**config.mk**
```make
export PLATFORM = asap7
export DESIGN_NAME = fifo_uart_tx
export DESIGN_NICKNAME = d
export VERILOG_FILES = /design/src/rtl/fifo_uart_tx.sv
export SDC_FILE = /design/constraint.sdc
export NUM_CORES = 1
export LEC_CHECK = 0
export BUFFER_PORTS_ARGS = -buffer_cell BUFx4_ASAP7_75t_R
export CORE_UTILIZATION = 55
export CORNER = TC
export DETAILED_ROUTE_END_ITERATION = 6
export PLACE_DENSITY = 0.78
export SYNTH_ARGS = -nofsm -noshare
export SYNTH_HDL_FRONTEND = slang
export SYNTH_SLANG_ARGS = --single-unit
```
**constraint.sdc**
```tcl
# times in ps, capacitances in fF
create_clock -name clk -period 623 [get_ports clk]
set_input_delay 93.45 -clock clk [delete_from_list [all_inputs] [get_ports clk]]
set_output_delay 93.45 -clock clk [all_outputs]
set_load 0.5 [all_outputs]
```
**src/rtl/fifo_uart_tx.sv**
```systemverilog
// Purpose: drains an 8-bit synchronous FIFO one byte at a time onto a UART TX line (start, 8 data LSB first, optional parity, 1/2 stop).
// Latency: start bit begins 3 edges after IDLE samples en && !fifo_empty (IDLE -> POP -> WAIT -> START); frame length is fixed.
// Backpressure: one byte in flight; the FIFO is popped only from IDLE and never when empty, so the line rate throttles the source.
module fifo_uart_tx #(
  parameter int CLKS_PER_BIT = 16,
  parameter int PARITY_EN    = 0,
  parameter int PARITY_ODD   = 0,
  parameter int STOP_BITS    = 1
) (
  input  logic        clk,
  input  logic        reset,
  input  logic        en,
  input  logic        fifo_empty,
  input  logic [7:0]  fifo_dout,
  output logic        fifo_rd_en,
  output logic        tx,
  output logic        busy,
  output logic        frame_done,
  output logic [15:0] frame_count
);

  // Bit-period counter runs 0..CLKS_PER_BIT-1; guard keeps the width legal at the minimum divisor.
  localparam int            CW        = (CLKS_PER_BIT > 2) ? $clog2(CLKS_PER_BIT) : 1;
  localparam logic [CW-1:0] CLK_LAST  = CW'(CLKS_PER_BIT - 1);
  localparam logic [2:0]    STOP_LAST = 3'(STOP_BITS - 1);
  localparam logic          PAR_INIT  = (PARITY_ODD != 0);

  typedef enum logic [2:0] {
    S_IDLE,
    S_POP,
    S_WAIT,
    S_START,
    S_DATA,
    S_PARITY,
    S_STOP
  } state_t;

  state_t        state, state_nxt;
  logic [CW-1:0] clk_cnt, clk_cnt_nxt;
  logic [2:0]    bit_cnt, bit_cnt_nxt;
  logic [7:0]    shift_reg, shift_reg_nxt;
  logic          parity, parity_nxt;
  logic          rd_en_nxt;
  logic          tx_nxt;
  logic          busy_nxt;
  logic          frame_done_nxt;
  logic [15:0]   frame_count_nxt;
  logic          clk_last;

  assign clk_last = (clk_cnt == CLK_LAST);

  // State, datapath and every output are registered here; reset takes priority over any transition.
  always_ff @(posedge clk) begin
    if (!reset) begin
      state       <= S_IDLE;
      clk_cnt     <= '0;
      bit_cnt     <= '0;
      shift_reg   <= '0;
      parity      <= 1'b0;
      fifo_rd_en  <= 1'b0;
      tx          <= 1'b1;
      busy        <= 1'b0;
      frame_done  <= 1'b0;
      frame_count <= '0;
    end else begin
      state       <= state_nxt;
      clk_cnt     <= clk_cnt_nxt;
      bit_cnt     <= bit_cnt_nxt;
      shift_reg   <= shift_reg_nxt;
      parity      <= parity_nxt;
      fifo_rd_en  <= rd_en_nxt;
      tx          <= tx_nxt;
      busy        <= busy_nxt;
      frame_done  <= frame_done_nxt;
      frame_count <= frame_count_nxt;
    end
  end

  // Next-state and next-output decode; tx for the following bit is set on the edge that closes the current one.
  always_comb begin
    state_nxt       = state;
    clk_cnt_nxt     = clk_cnt;
    bit_cnt_nxt     = bit_cnt;
    shift_reg_nxt   = shift_reg;
    parity_nxt      = parity;
    rd_en_nxt       = 1'b0;
    tx_nxt          = tx;
    busy_nxt        = busy;
    frame_done_nxt  = 1'b0;
    frame_count_nxt = frame_count;

    case (state)
      S_IDLE: begin
        tx_nxt = 1'b1;
        // en is only honoured here, so dropping it mid-frame lets the frame finish.
        if (en && !fifo_empty) begin
          rd_en_nxt = 1'b1;
          busy_nxt  = 1'b1;
          state_nxt = S_POP;
        end
      end

      S_POP: begin
        // rd_en was high for this one cycle; the FIFO presents the byte after this edge.
        state_nxt = S_WAIT;
      end

      S_WAIT: begin
        shift_reg_nxt = fifo_dout;
        parity_nxt    = PAR_INIT;
        clk_cnt_nxt   = '0;
        bit_cnt_nxt   = '0;
        tx_nxt        = 1'b0;
        state_nxt     = S_START;
      end

      S_START: begin
        if (clk_last) begin
          clk_cnt_nxt = '0;
          tx_nxt      = shift_reg[0];
          state_nxt   = S_DATA;
        end else begin
          clk_cnt_nxt = clk_cnt + CW'(1);
        end
      end

      S_DATA: begin
        if (clk_last) begin
          clk_cnt_nxt   = '0;
          parity_nxt    = parity ^ shift_reg[0];
          shift_reg_nxt = {1'b0, shift_reg[7:1]};
          if (bit_cnt == 3'd7) begin
            bit_cnt_nxt = '0;
            if (PARITY_EN != 0) begin
              tx_nxt    = parity ^ shift_reg[0];
              state_nxt = S_PARITY;
            end else begin
              tx_nxt    = 1'b1;
              state_nxt = S_STOP;
            end
          end else begin
            bit_cnt_nxt = bit_cnt + 3'd1;
            tx_nxt      = shift_reg[1];
          end
        end else begin
          clk_cnt_nxt = clk_cnt + CW'(1);
        end
      end

      S_PARITY: begin
        if (clk_last) begin
          clk_cnt_nxt = '0;
          tx_nxt      = 1'b1;
          state_nxt   = S_STOP;
        end else begin
          clk_cnt_nxt = clk_cnt + CW'(1);
        end
      end

      S_STOP: begin
        // bit_cnt counts stop bits here so two stop bits reuse the same divisor.
        if (clk_last) begin
          clk_cnt_nxt = '0;
          if (bit_cnt == STOP_LAST) begin
            bit_cnt_nxt     = '0;
            frame_done_nxt  = 1'b1;
            frame_count_nxt = frame_count + 16'd1;
            busy_nxt        = 1'b0;
            state_nxt       = S_IDLE;
          end else begin
            bit_cnt_nxt = bit_cnt + 3'd1;
          end
        end else begin
          clk_cnt_nxt = clk_cnt + CW'(1);
        end
      end

      default: begin
        tx_nxt    = 1'b1;
        busy_nxt  = 1'b0;
        state_nxt = S_IDLE;
      end
    endcase
  end

endmodule

```
**asap7_excerpts/config.mk**
```make
# Some lines of asap7/config.mk
# The design's config.mk overrides what is set with ?=.
export DONT_USE_CELLS          = *x1p*_ASAP7* *xp*_ASAP7*
export DONT_USE_CELLS          += SDF* ICG*
export IO_PLACER_H             ?= M4
export IO_PLACER_V             ?= M5
export MIN_ROUTING_LAYER       ?= M2
export MIN_CLK_ROUTING_LAYER   ?= M4
export MAX_ROUTING_LAYER       ?= M7
```
**asap7_excerpts/tech.lef**
```lef
# Some lines of asap7/lef/asap7_tech_1x_201209.lef
LAYER M2
  TYPE ROUTING ;
  DIRECTION HORIZONTAL ;
  WIDTH 0.018 ;
  PITCH 0.045 0.036 ;
END M2
LAYER M3
  TYPE ROUTING ;
  DIRECTION VERTICAL ;
  PITCH 0.036 ;
  WIDTH 0.018 ;
END M3
LAYER M4
  TYPE ROUTING ;
  DIRECTION HORIZONTAL ;
  PITCH 0.048 ;
  WIDTH 0.024 ;
END M4
LAYER M5
  TYPE ROUTING ;
  DIRECTION VERTICAL ;
  PITCH 0.048 ;
  WIDTH 0.024 ;
END M5
LAYER M6
  TYPE ROUTING ;
  DIRECTION HORIZONTAL ;
  PITCH 0.064 ;
  WIDTH 0.032 ;
END M6
LAYER M7
  TYPE ROUTING ;
  DIRECTION VERTICAL ;
  PITCH 0.064 ;
  WIDTH 0.032 ;
  TYPE ROUTING ;
  DIRECTION VERTICAL ;
END M7
# Some lines of asap7/lef/asap7sc7p5t_28_R_1x_220121a.lef
SITE asap7sc7p5t
  CLASS CORE ;
  SIZE 0.054 BY 0.270 ;
END asap7sc7p5t
```
**asap7_excerpts/setRC.tcl**
```tcl
# Some lines of asap7/setRC.tcl
# Resistance in kohm and capacitance in fF, per um of wire. Final timing uses extracted values instead.
set_layer_rc -layer M2 -resistance 4.62311E-02 -capacitance 1.84542E-01
set_layer_rc -layer M3 -resistance 3.63251E-02 -capacitance 1.53955E-01
set_layer_rc -layer M4 -resistance 2.03083E-02 -capacitance 1.89434E-01
set_layer_rc -layer M5 -resistance 1.93005E-02 -capacitance 1.71593E-01
set_layer_rc -layer M6 -resistance 1.18619E-02 -capacitance 1.76146E-01
set_layer_rc -layer M7 -resistance 1.25311E-02 -capacitance 1.47030E-01
set_wire_rc -signal -resistance 3.23151E-02 -capacitance 1.73323E-01
set_wire_rc -clock -resistance 5.13971E-02 -capacitance 1.44549E-01
```
**asap7_excerpts/cells.lib**
```liberty
/* An excerpt, not the whole library; the values are those that the flow read. It holds, for a
   selection of cell families, the type with the most total area after synthesis of run 1. Some
   cells of the worst setup path after layout of run 1 are included. Some of that path's arcs have
   their delay table, with only the index points near the path's slews and loads. The other tables
   are samples, cut to their first index points. All files have the units and conditions of the
   first. Other cells, attributes and tables are omitted. */
/* asap7/lib/NLDM/asap7sc7p5t_INVBUF_RVT_TT_nldm_220122.lib.gz */
library (asap7sc7p5t_INVBUF_RVT_TT_nldm_211120) {
  delay_model : table_lookup;
  capacitive_load_unit (1,ff);
  leakage_power_unit : "1pW";
  time_unit : "1ps";
  voltage_unit : "1V";
  nom_temperature : 25;
  nom_voltage : 0.7;
  operating_conditions (PVT_0P7V_25C) {
    process : 1;
    temperature : 25;
    voltage : 0.7;
  }
  lu_table_template (delay_template_7x7_x1) {
    variable_1 : input_net_transition;
    variable_2 : total_output_net_capacitance;
  }
  cell (INVx1_ASAP7_75t_R) {
    area : 0.04374;
    leakage_power () {
      value : 51.1588;
    }
    pin (Y) {
      direction : output;
      function : "!A";
      timing () {
        related_pin : "A";
        timing_sense : negative_unate;
        timing_type : combinational;
        cell_fall (delay_template_7x7_x1) {
          index_1 ("80, 160, 320");
          index_2 ("5.76, 11.52");
          values ( \
            "47.1425, 68.0362", \
            "63.7283, 92.1292", \
            "85.3283, 124.678" \
          );
        }
      }
    }
    pin (A) {
      direction : input;
      capacitance : 0.619928;
    }
  }
}
/* asap7/lib/NLDM/asap7sc7p5t_OA_RVT_TT_nldm_211120.lib.gz */
library (asap7sc7p5t_OA_RVT_TT_nldm_211120) {
  lu_table_template (delay_template_7x7_x1) {
    variable_1 : input_net_transition;
    variable_2 : total_output_net_capacitance;
  }
  cell (OA211x2_ASAP7_75t_R) {
    area : 0.11664;
    leakage_power () {
      value : 158.446;
    }
    pin (Y) {
      direction : output;
      function : "(A1 * B * C) + (A2 * B * C)";
    }
    pin (A1) {
      direction : input;
      capacitance : 0.488092;
    }
    pin (A2) {
      direction : input;
      capacitance : 0.516908;
    }
    pin (B) {
      direction : input;
      capacitance : 0.393812;
    }
    pin (C) {
      direction : input;
      capacitance : 0.404454;
    }
  }
  cell (OA21x2_ASAP7_75t_R) {
    area : 0.10206;
    pin (Y) {
      direction : output;
      function : "(A1 * B) + (A2 * B)";
      timing () {
        related_pin : "A2";
        timing_sense : positive_unate;
        timing_type : combinational;
        cell_rise (delay_template_7x7_x1) {
          index_1 ("80, 160, 320");
          index_2 ("11.52, 23.04");
          values ( \
            "59.6693, 82.7728", \
            "69.4294, 92.5003", \
            "82.654, 105.725" \
          );
        }
      }
    }
    pin (A1) {
      direction : input;
      capacitance : 0.554684;
    }
    pin (A2) {
      direction : input;
      capacitance : 0.584891;
    }
    pin (B) {
      direction : input;
      capacitance : 0.572654;
    }
  }
}
/* asap7/lib/NLDM/asap7sc7p5t_SEQ_RVT_TT_nldm_220123.lib */
library (asap7sc7p5t_SEQ_RVT_TT_nldm_220123) {
  lu_table_template (delay_template_7x7) {
    variable_1 : input_net_transition;
    variable_2 : total_output_net_capacitance;
  }
  power_lut_template (passive_power_template_7x1) {
    variable_1 : input_transition_time;
  }
  cell (DFFHQNx1_ASAP7_75t_R) {
    area : 0.2916;
    leakage_power () {
      value : 229.737;
    }
    pin (QN) {
      direction : output;
      function : "IQN";
      timing () {
        related_pin : "CLK";
        timing_sense : non_unate;
        timing_type : rising_edge;
        cell_rise (delay_template_7x7) {
          index_1 ("20, 40");
          index_2 ("11.52, 23.04");
          values ( \
            "101.628, 147.28", \
            "107.046, 152.682" \
          );
        }
      }
    }
    pin (CLK) {
      direction : input;
      capacitance : 0.474736;
      internal_power () {
        when : "(!D * !QN)";
        fall_power (passive_power_template_7x1) {
          index_1 ("5, 10");
          values ( \
            "0.573837, 0.570405" \
          );
        }
      }
    }
    pin (D) {
      direction : input;
      capacitance : 0.558822;
    }
    ff (IQN,IQNN) {
      clocked_on : "CLK";
      next_state : "!D";
    }
  }
}
/* asap7/lib/NLDM/asap7sc7p5t_SIMPLE_RVT_TT_nldm_211120.lib.gz */
library (asap7sc7p5t_SIMPLE_RVT_TT_nldm_211120) {
  lu_table_template (delay_template_7x7_x1) {
    variable_1 : input_net_transition;
    variable_2 : total_output_net_capacitance;
  }
  power_lut_template (power_template_7x7_x1) {
    variable_1 : input_transition_time;
    variable_2 : total_output_net_capacitance;
  }
  cell (AND3x1_ASAP7_75t_R) {
    area : 0.08748;
    leakage_power () {
      value : 100.76;
    }
    pin (Y) {
      direction : output;
      function : "(A * B * C)";
      internal_power () {
        related_pin : "C";
        rise_power (power_template_7x7_x1) {
          index_1 ("5, 10, 20");
          index_2 ("0.72, 1.44, 2.88");
          values ( \
            "0.0961498, 0.100344, 0.104852", \
            "0.092988, 0.09699, 0.101525", \
            "0.0883267, 0.0919577, 0.0942104" \
          );
        }
      }
    }
    pin (A) {
      direction : input;
      capacitance : 0.589755;
    }
    pin (B) {
      direction : input;
      capacitance : 0.553015;
    }
    pin (C) {
      direction : input;
      capacitance : 0.55229;
    }
  }
  cell (NAND2x1_ASAP7_75t_R) {
    area : 0.08748;
    pin (Y) {
      direction : output;
      function : "(!A) + (!B)";
      timing () {
        related_pin : "A";
        timing_sense : negative_unate;
        timing_type : combinational;
        cell_rise (delay_template_7x7_x1) {
          index_1 ("40, 80");
          index_2 ("11.52, 23.04");
          values ( \
            "66.2966, 111.945", \
            "81.6269, 126.7" \
          );
        }
      }
    }
    pin (A) {
      direction : input;
      capacitance : 0.990183;
    }
    pin (B) {
      direction : input;
      capacitance : 0.990331;
    }
  }
  cell (XNOR2x2_ASAP7_75t_R) {
    area : 0.16038;
    leakage_power () {
      value : 236.537;
    }
    pin (Y) {
      direction : output;
      function : "(A * B) + (!A * !B)";
    }
    pin (A) {
      direction : input;
      capacitance : 0.972655;
    }
    pin (B) {
      direction : input;
      capacitance : 0.940348;
    }
  }
}
```
* Use of the excerpt's cells after synthesis of run 1 *
instances and area
  library cell      number  total area (sq um)
  DFFHQNx1          38      11.081
  AND3x1            18      1.575
  INVx1             31      1.356
  OA211x2           11      1.283
  XNOR2x2           8       1.283
  NAND2x1           14      1.225
  OA21x2            8       0.816
  other types (26)  114     11.416
  all cells         242     30.035

* Slew, load and delay along the final worst setup path of run 1 *
Loads are pin plus wire capacitance. Wire resistance can move a delay away from a plain table lookup.

launch
  path kind = reg2reg
  launch clock arrival = 51.8 ps

arcs
  library cell  timing arc  edges         wire delay to the input (ps)  input transition (ps)  fanout  output load (fF)  arc delay (ps)
  DFFHQNx1      CLK -> QN   rise -> rise  0.0                           33.5                   20      15.49             120.1
  INVx1         A -> Y      rise -> fall  0.7                           149.6                  9       5.86              61.8
  NAND2x1       A -> Y      fall -> rise  0.7                           73.5                   14      11.83             79.4
  OA21x2        A2 -> Y     rise -> rise  0.2                           120.1                  15      12.04             64.8
  AO32x1        B1 -> Y     rise -> rise  1.0                           61.7                   1       0.58              36.5
  AND2x2        B -> Y      rise -> rise  0.0                           14.1                   1       0.64              20.3

end of the path
  arrival = 437.3 ps
  required time = 667.9 ps
  slack = 230.6 ps

==> run summary, run 1 <==
Commonest register cell after synthesis: DFFHQNx1_ASAP7_75t_R. The die height came out at 9.39 µm. The total cell area at the placement stage is 33.5 µm², and the number of flip-flops in the largest register is 16.

The floorplan step set the die width to 9.39 µm. The run finished with clean final reports. The transition at the pin with the smallest max-transition slack is 150 ps.

After detailed routing, the total wire length is 468 µm. In this run the worst path has a maximum fanout of 20. After clock tree synthesis, the clock-pin slew on the worst setup and hold paths is 34 ps. The overall die area was 88.2 µm²; the net total in the final layout was 276.

Setup repair after global routing left no endpoint under its margin. In this run, the combinational gates consume 9.8% of the power. The finished cells cover 34.3 µm². The mean area per synthesized cell was 0.124 µm²; the wire length of the first global-routing pass was 843 µm. The final count of negative-setup-slack endpoints is 0. The worst-case hold path end point was frame_count[3]$_SDFFE_PN0P_.

Area share of the largest cell type after synthesis: 36.9%. The first detailed-routing pass ran for 2 iterations. The via count of the routed design was 2047; the switching part of the total was 23.4%. The number of cells on the worst reg-to-reg path is 5. Total power draw: 0.134 mW. The path class of the tightest hold or removal check is flop to flop.

The count of final hold-check violations is 0. The largest total area in the synthesized netlist belongs to DFFHQNx1_ASAP7_75t_R. For the total of fill cells in the finished design, the log shows 295. After detailed routing, the number of remaining DRC violations is 0. The number of antenna diodes in the final layout is 0. The logs give 1180 µV for the maximum VDD drop and 56.1% for the starting density of the core. The cell with the biggest individual delay on the critical path is DFFHQNx1_ASAP7_75t_R. After global routing the overflow that remains totals 0. The initialized floorplan defines 27 standard-cell rows. Adding up every negative setup slack in the final design gives 0 ps. The run gives 0 as the post-CTS setup buffer count. Sum of buffers and inverters on the critical path: 1.

The critical register-to-register path endpoint was shift_reg[7]$_SDFFE_PN0P_. The run gives 231 ps as the pre-CTS setup slack. The tools report the number of placed cells counting well taps as 311.

The logs give 4.27 ps for the largest clock skew in the final design and 242 for the gate count after technology mapping. Subtracting the final worst setup slack from the clock period gives 392 ps. For flop-to-flop paths, the worst setup slack is 231 ps. The worst register-to-register path begins at state[2]$_SDFFE_PN0P_. The via count of the first global-routing pass was 1956; the total number of yosys warnings was 1.

Across the run, the number of max-cap violations was 0. The tools report the capturing element type of the critical path as a flop. The normalized max-slew margin is 53.2%. The total count of max-transition violations in the final report is 0.

The tools report the pin count of the biggest net entering global routing as 38. The clock tree root buffer cell is BUFx2_ASAP7_75t_R. Sequential cells were found to cover 36.9% of the synthesized design area. Fraction of layout cells with a size suffix above 1: 34.5%. The sequential fraction of design power is 56.9%, and the sum of M4 wire segment lengths after detailed routing is 37 µm.

In this run the power density over the cells is 3920 mW/mm². Total M3 wirelength after detailed routing: 224 µm. The run gives 33 as the number of unique standard cell types used by synthesis. The internal power of the cells totals 0.103 mW. The analysis attributes to cell leakage a power of 34.2 nW. After detailed routing, the wire length on M2 is 195 µm. The placer's final routability congestion estimate came out at 0.504. The worst setup path is of the flop to flop kind. The clock passes through at most 2 buffers.

The worst hold path begins at frame_count[2]$_SDFFE_PN0P_. In this run, the number of DRC markers left after iteration 0 of detailed routing was 76. The share of total power dissipated in the clock network is 33.3%. The final standard cell count with taps included and fillers excluded was 318; the post-route clock period utilization was 63.0%.

The arrival time at the worst endpoint is 437 ps. The synthesized design contains 38 register bits. TritonCTS built the clock tree.

The final routed wire length divided by cell count is 1.47 µm. Post-CTS repair changed the size of 0 cells. The tools report the net switching power of the design as 0.0314 mW.

STA classifies the critical path startpoint as a flop. The number of nets in the synthesized netlist is 254. Buffers inserted during clock tree synthesis total 5.

In this run the remaining antenna-violating nets after routing total 0. Detailed placement HPWL: 334 µm. Number of buffers added to fix hold violations after cts: 0. The worst setup slack after layout is 231 ps, and the vias per cell is 6.44.

The number of buffers added on ports came out at 31. Of all flip-flops after synthesis, the portion carrying an async set or reset was 0%. The highest attainable clock frequency is 2.55 GHz.

The clock net in this run drives a total of 38 sinks. The layout-stage area growth over the synthesis result is 14.1%, and the area of the mapped netlist is 30.0 µm². Kind of cell adding the most delay to the critical path: flip-flops. Along the worst hold path, the cell count comes to 2. Walking the worst path, the cells encountered are INVx1 -> NAND2x1 -> OA21x2 -> AO32x1 -> AND2x2. In the post-synthesis netlist, the biggest area contributors are DFFHQNx1_ASAP7_75t_R, AND3x1_ASAP7_75t_R, INVx1_ASAP7_75t_R.

Global routing consumed, over all layers together, 7.18% of the routing resources. The H-tree generated during clock tree synthesis spans 2 levels. Pin placement for this block handled 32 I/O pins. The placeable core area is 53.5 µm², and the required time of the critical path is 668 ps. The later pin in the worst-skew pair is clocked with a latency of 52 ps. The delay contributed by the slowest stage of the critical path came out at 120 ps.
## cell type report
cell class	instances	area (µm²)	area share (%)
multi-input combinational	157	16.3	47.6
inverter	31	1.36	3.96
timing repair buffer	31	3.16	9.23
clock buffer	7	0.773	2.25
tap	54	1.57	4.59
sequential	38	11.1	32.3
## worst reg2reg max path, stage by stage (launching register included)
cell                  delay [ps]
DFFHQNx1_ASAP7_75t_R         120
INVx1_ASAP7_75t_R             62
NAND2x1_ASAP7_75t_R           80
OA21x2_ASAP7_75t_R            65
AO32x1_ASAP7_75t_R            37
AND2x2_ASAP7_75t_R            20
## per-layer routing
| metal | vias to the layer above | share of wire [%] | global-route usage [%] |
|---|---|---|---|
| M1 | 861 | - | - |
| M2 | 1088 | 42 | 17.1 |
| M5 | 0 | 2.1 | 1.80 |
| M4 | 19 | 7.9 | 2.98 |
| M3 | 79 | 48 | 13.2 |
| M7 | - | 0 | 0 |
| M6 | 0 | 0 | 0 |
## placed cells by master, fill, tap and decap left out
master,netlist,final
AOI21x1_ASAP7_75t_R,6,6
OR2x4_ASAP7_75t_R,1,1
XNOR2x2_ASAP7_75t_R,8,8
INVx1_ASAP7_75t_R,31,31
AO21x1_ASAP7_75t_R,11,11
OA31x2_ASAP7_75t_R,1,1
BUFx10_ASAP7_75t_R,0,2
OA21x2_ASAP7_75t_R,8,8
AND3x2_ASAP7_75t_R,1,1
OA211x2_ASAP7_75t_R,11,11
XOR2x2_ASAP7_75t_R,1,1
NAND3x1_ASAP7_75t_R,1,1
AND5x1_ASAP7_75t_R,2,2
NOR2x1_ASAP7_75t_R,11,11
XNOR2x1_ASAP7_75t_R,2,2
AO32x1_ASAP7_75t_R,2,2
DFFHQNx1_ASAP7_75t_R,38,38
OAI21x1_ASAP7_75t_R,9,9
AND3x1_ASAP7_75t_R,18,18
OR4x2_ASAP7_75t_R,1,1
AND2x2_ASAP7_75t_R,14,14
AND4x1_ASAP7_75t_R,3,3
AOI22x1_ASAP7_75t_R,1,1
NAND2x1_ASAP7_75t_R,14,14
OR2x2_ASAP7_75t_R,5,5
BUFx4_ASAP7_75t_R,0,31
AO221x1_ASAP7_75t_R,1,1
BUFx2_ASAP7_75t_R,13,5
OR5x1_ASAP7_75t_R,3,3
MAJx3_ASAP7_75t_R,1,1
AO221x2_ASAP7_75t_R,1,1
OR3x1_ASAP7_75t_R,12,12
OR4x1_ASAP7_75t_R,8,8
## how the worst max path moves through the flow
stage / from / endpoint / slack (ps) / depth (start not counted)
floorplan: clk_cnt[0]$_SDFFE_PN0P_ / frame_count[7]$_SDFFE_PN0P_ / 312 / 7
global placement: state[2]$_SDFFE_PN0P_ / shift_reg[7]$_SDFFE_PN0P_ / 236 / 5
detailed placement: state[2]$_SDFFE_PN0P_ / shift_reg[7]$_SDFFE_PN0P_ / 231 / 5
CTS: state[2]$_SDFFE_PN0P_ / shift_reg[7]$_SDFFE_PN0P_ / 231 / 5
global route: state[2]$_SDFFE_PN0P_ / shift_reg[7]$_SDFFE_PN0P_ / 210 / 5
finish: state[2]$_SDFFE_PN0P_ / shift_reg[7]$_SDFFE_PN0P_ / 231 / 5
## through the flow
stage | utilization [%] | hold WS, ps
after global routing | 64.0 | 69.4
after global placement | 62.6 | 68.9
after CTS | 64.0 | 67.3
after detailed placement | 62.6 | 69.2
final | 64.0 | 66.7
after floorplan | - | 66.4
## Yosys cell counts (3+ instances only)
| library cell | instances |
|---|---|
| DFFHQNx1_ASAP7_75t_R | 38 |
| INVx1_ASAP7_75t_R | 31 |
| AND3x1_ASAP7_75t_R | 18 |
| AND2x2_ASAP7_75t_R | 14 |
| NAND2x1_ASAP7_75t_R | 14 |
| BUFx2_ASAP7_75t_R | 13 |
| OR3x1_ASAP7_75t_R | 12 |
| AO21x1_ASAP7_75t_R | 11 |
| NOR2x1_ASAP7_75t_R | 11 |
| OA211x2_ASAP7_75t_R | 11 |
| OAI21x1_ASAP7_75t_R | 9 |
| OA21x2_ASAP7_75t_R | 8 |
| OR4x1_ASAP7_75t_R | 8 |
| XNOR2x2_ASAP7_75t_R | 8 |
| AOI21x1_ASAP7_75t_R | 6 |
| OR2x2_ASAP7_75t_R | 5 |
| AND4x1_ASAP7_75t_R | 3 |
| OR5x1_ASAP7_75t_R | 3 |
## power by group through the flow
stage | Sequential [mW] | Combinational, mW | Clock [mW]
CTS | 0.0764 | 0.0132 | 0.0455
global placement | 0.0798 | 0.0131 | 0
global route | 0.0766 | 0.0139 | 0.0472
detailed placement | 0.0797 | 0.0132 | 0
finish | 0.0764 | 0.0132 | 0.0448
floorplan | 0.0785 | 0.0116 | 0
## kinds of logic (layout without fill, tap and decap cells)
family | Yosys count | in the layout | share of synthesized area (%)
AOI/OAI and AO/OA | 51 | 51 | 19.0
and+or+nand+nor | 94 | 94 | 28.9
adders and majority gates | 1 | 1 | 0.485
buffers and inverters | 47 | 69 | 8.74
xor gates and xnor gates | 11 | 11 | 5.97
DFF | 38 | 38 | 36.9
(Power assumes the default switching activity.)
==> inputs of run 2 (changes only) <==
==> constraint.sdc (replaced) <==
# times in ps, capacitances in fF
create_clock -name clk -period 407 [get_ports clk]
set_input_delay 61.05 -clock clk [delete_from_list [all_inputs] [get_ports clk]]
set_output_delay 61.05 -clock clk [all_outputs]
set_load 0.5 [all_outputs]
==> run summary, run 2 (same netlist as run 1, synthesis figures left out) <==
For the placeable core area, the log shows 53.5 µm². The highest attainable clock frequency came out at 2.97 GHz. Clock insertion delay at the later pin of the skew report: 54 ps. The global-route track usage on M4 was 2.84%; the placer's final routability congestion estimate was 0.509.

Type of the worst setup path: flop to flop. The top-level port count was 32. The path class of the tightest hold or removal check is input port to flop.

The final routed wire length divided by cell count was 1.50 µm. The launch point of the critical path was clk_cnt[0]$_SDFFE_PN0P_. The count of unresolved DRC violations after routing is 0, and the largest clock skew in the final design is 5.26 ps. The post-CTS setup buffer count was 0; the final count of negative-setup-slack endpoints was 0.

The capturing element type of the critical path was a flop. After global routing the overflow that remains totals 0. Walking the worst path, the cells encountered are OR4x1 -> OR5x1 -> OR5x1 -> NAND2x1 -> AND3x2. The via count of the first global-routing pass is 1953, and the max capacitance violation total is 0. The register with the most flip-flops in the layout has 16 of them.

The fraction of layout cells with a size suffix above 1 was 35.7%. Following the worst setup path forward leads to its endpoint at frame_count[7]$_SDFFE_PN0P_. The net total in the final layout came out at 280. The run finished with clean final reports. The total count of max-transition violations in the final report is 0. In this run the critical register-to-register path is launched from clk_cnt[0]$_SDFFE_PN0P_.

The cell sitting at the root of the clock tree is a BUFx2_ASAP7_75t_R. Before antenna repair, the detailed router went through 2 iterations. The endpoint identified for the worst register-to-register timing path is frame_count[7]$_SDFFE_PN0P_. For the count of clock tree sinks, the log shows 38. Counting stages on the worst path, the most repeated cell is OR5x1_ASAP7_75t_R.

The delay contributed by the slowest stage of the critical path is 80 ps, and the post-route clock period utilization is 82.8%. The smallest clock period supported by the final layout is computed as 337 ps. The tools report the total negative setup slack as 0 ps. Cells fill 65.3% of the core in the end. The via count of the routed design is 2088, and the layout-stage area growth over the synthesis result is 16.5%.

Measured along the y axis, the die boundary spans 9.39 µm. STA classifies the critical path startpoint as a flop. The areal power density over the cells is 6500 mW/mm².

The number of hold buffers added after CTS was 0. VDD sags by at most 1800 µV. The design draws 0.227 mW. Global routing used 7.30% of the available tracks across all layers. Setup repair after global routing left no endpoint under its margin. Layer with the highest usage after global routing: M2.

The horizontal die dimension was 9.39 µm. The most common cell after layout, fill and taps aside is DFFHQNx1_ASAP7_75t_R. The repair_antennas step left the layout with diodes totalling 0.

The vias per cell is 6.46, and the post-CTS resize count is 0. The slowest stage of the critical path is the OR5x1_ASAP7_75t_R cell. The starting density of the core was 56.1%. TritonCTS built the clock tree. The first global-routing pass estimated 853 µm of wire. TritonCTS created 5 clock buffers.

The buffer levels on the longest clock path is 2, and the clock input transition at the sequential cells of the worst setup and hold paths is 37 ps. At the worst endpoint, the arrival time is 380 ps. The count of final hold-check violations was 0; the count of cells along the worst register-to-register path was 5. The detailed placement HPWL came out at 350 µm. The normalized max-slew margin is 69.4%, and the number of DRC violations after detailed-routing iteration 0 is 28. Wires add up to 484 µm. After floorplanning, the core was divided into 27 placement rows.

The analysis attributes to cell leakage a power of 35.6 nW. The reg2reg setup slack is 70 ps, and the global routing usage on M2 is 17.4%. The count of nets left with antenna violations once routing finished came out at 0. The H-tree generated during clock tree synthesis spans 2 levels. For the pin with the worst max-slew slack, the measured transition is 97.8 ps.

Global routing consumed, on the M3 layer, 12.9% of the routing resources. The top cell types in the final layout, fill and taps aside, are DFFHQNx1_ASAP7_75t_R, INVx1_ASAP7_75t_R, BUFx4_ASAP7_75t_R, AND3x1_ASAP7_75t_R. The floorplan step defined a die boundary enclosing 88.2 µm².

The required time of the critical path is 450 ps. The largest fanout on the critical path came out at 10. The tools report the pin count of the biggest net entering global routing as 38. Input and output buffers added on the ports amount to 31.
run 2: worst min path at each step:
stage / from / end / slack, ps / cells after the start
finish: en / fifo_rd_en$_SDFF_PN0_ / 43 / 3
global route: en / fifo_rd_en$_SDFF_PN0_ / 41 / 3
CTS: en / fifo_rd_en$_SDFF_PN0_ / 44 / 3
detailed placement: frame_count[14]$_SDFFE_PN0P_ / frame_count[14]$_SDFFE_PN0P_ / 69 / 2
global placement: frame_count[14]$_SDFFE_PN0P_ / frame_count[14]$_SDFFE_PN0P_ / 69 / 2
floorplan: frame_count[14]$_SDFFE_PN0P_ / frame_count[14]$_SDFFE_PN0P_ / 66 / 2
run 2: metrics by stage:
stage	area, µm²	hold WS, ps	instances	setup WS [ps]
after floorplan	30.0	66.4	242	95.5
after global placement	33.9	69.1	315	75.8
after detailed placement	33.9	69.3	315	72.0
after CTS	35.0	43.9	323	71.0
after global routing	35.0	41.2	323	63.2
final	35.0	43.1	323	69.8
run 2: cell type report:
type	count	area, µm²
inverter	31	1.36
multi-input combinational	157	16.3
fill	290	18.6
clock buffer	8	1.12
tap	54	1.57
sequential	38	11.1
timing repair buffer	35	3.51
run 2: worst max-delay path: cells and delay by family, from the launching register on:
kind | cells | cell delay (ps)
AND/OR/NAND/NOR | 5 | 250
flip-flops | 1 | 76
run 2: power breakdown:
group          switching, mW  internal [mW]
registers            0.00181          0.113
clock network         0.0381         0.0515
logic                 0.0110         0.0115
total                 0.0509          0.176
run 2: layer usage:
metal / routed length, µm / vias to the layer above
M1: - / 871
M7: 0 / -
M3: 221 / 98
M6: 0 / 0
M4: 41 / 22
M2: 204 / 1097
M5: 16 / 0
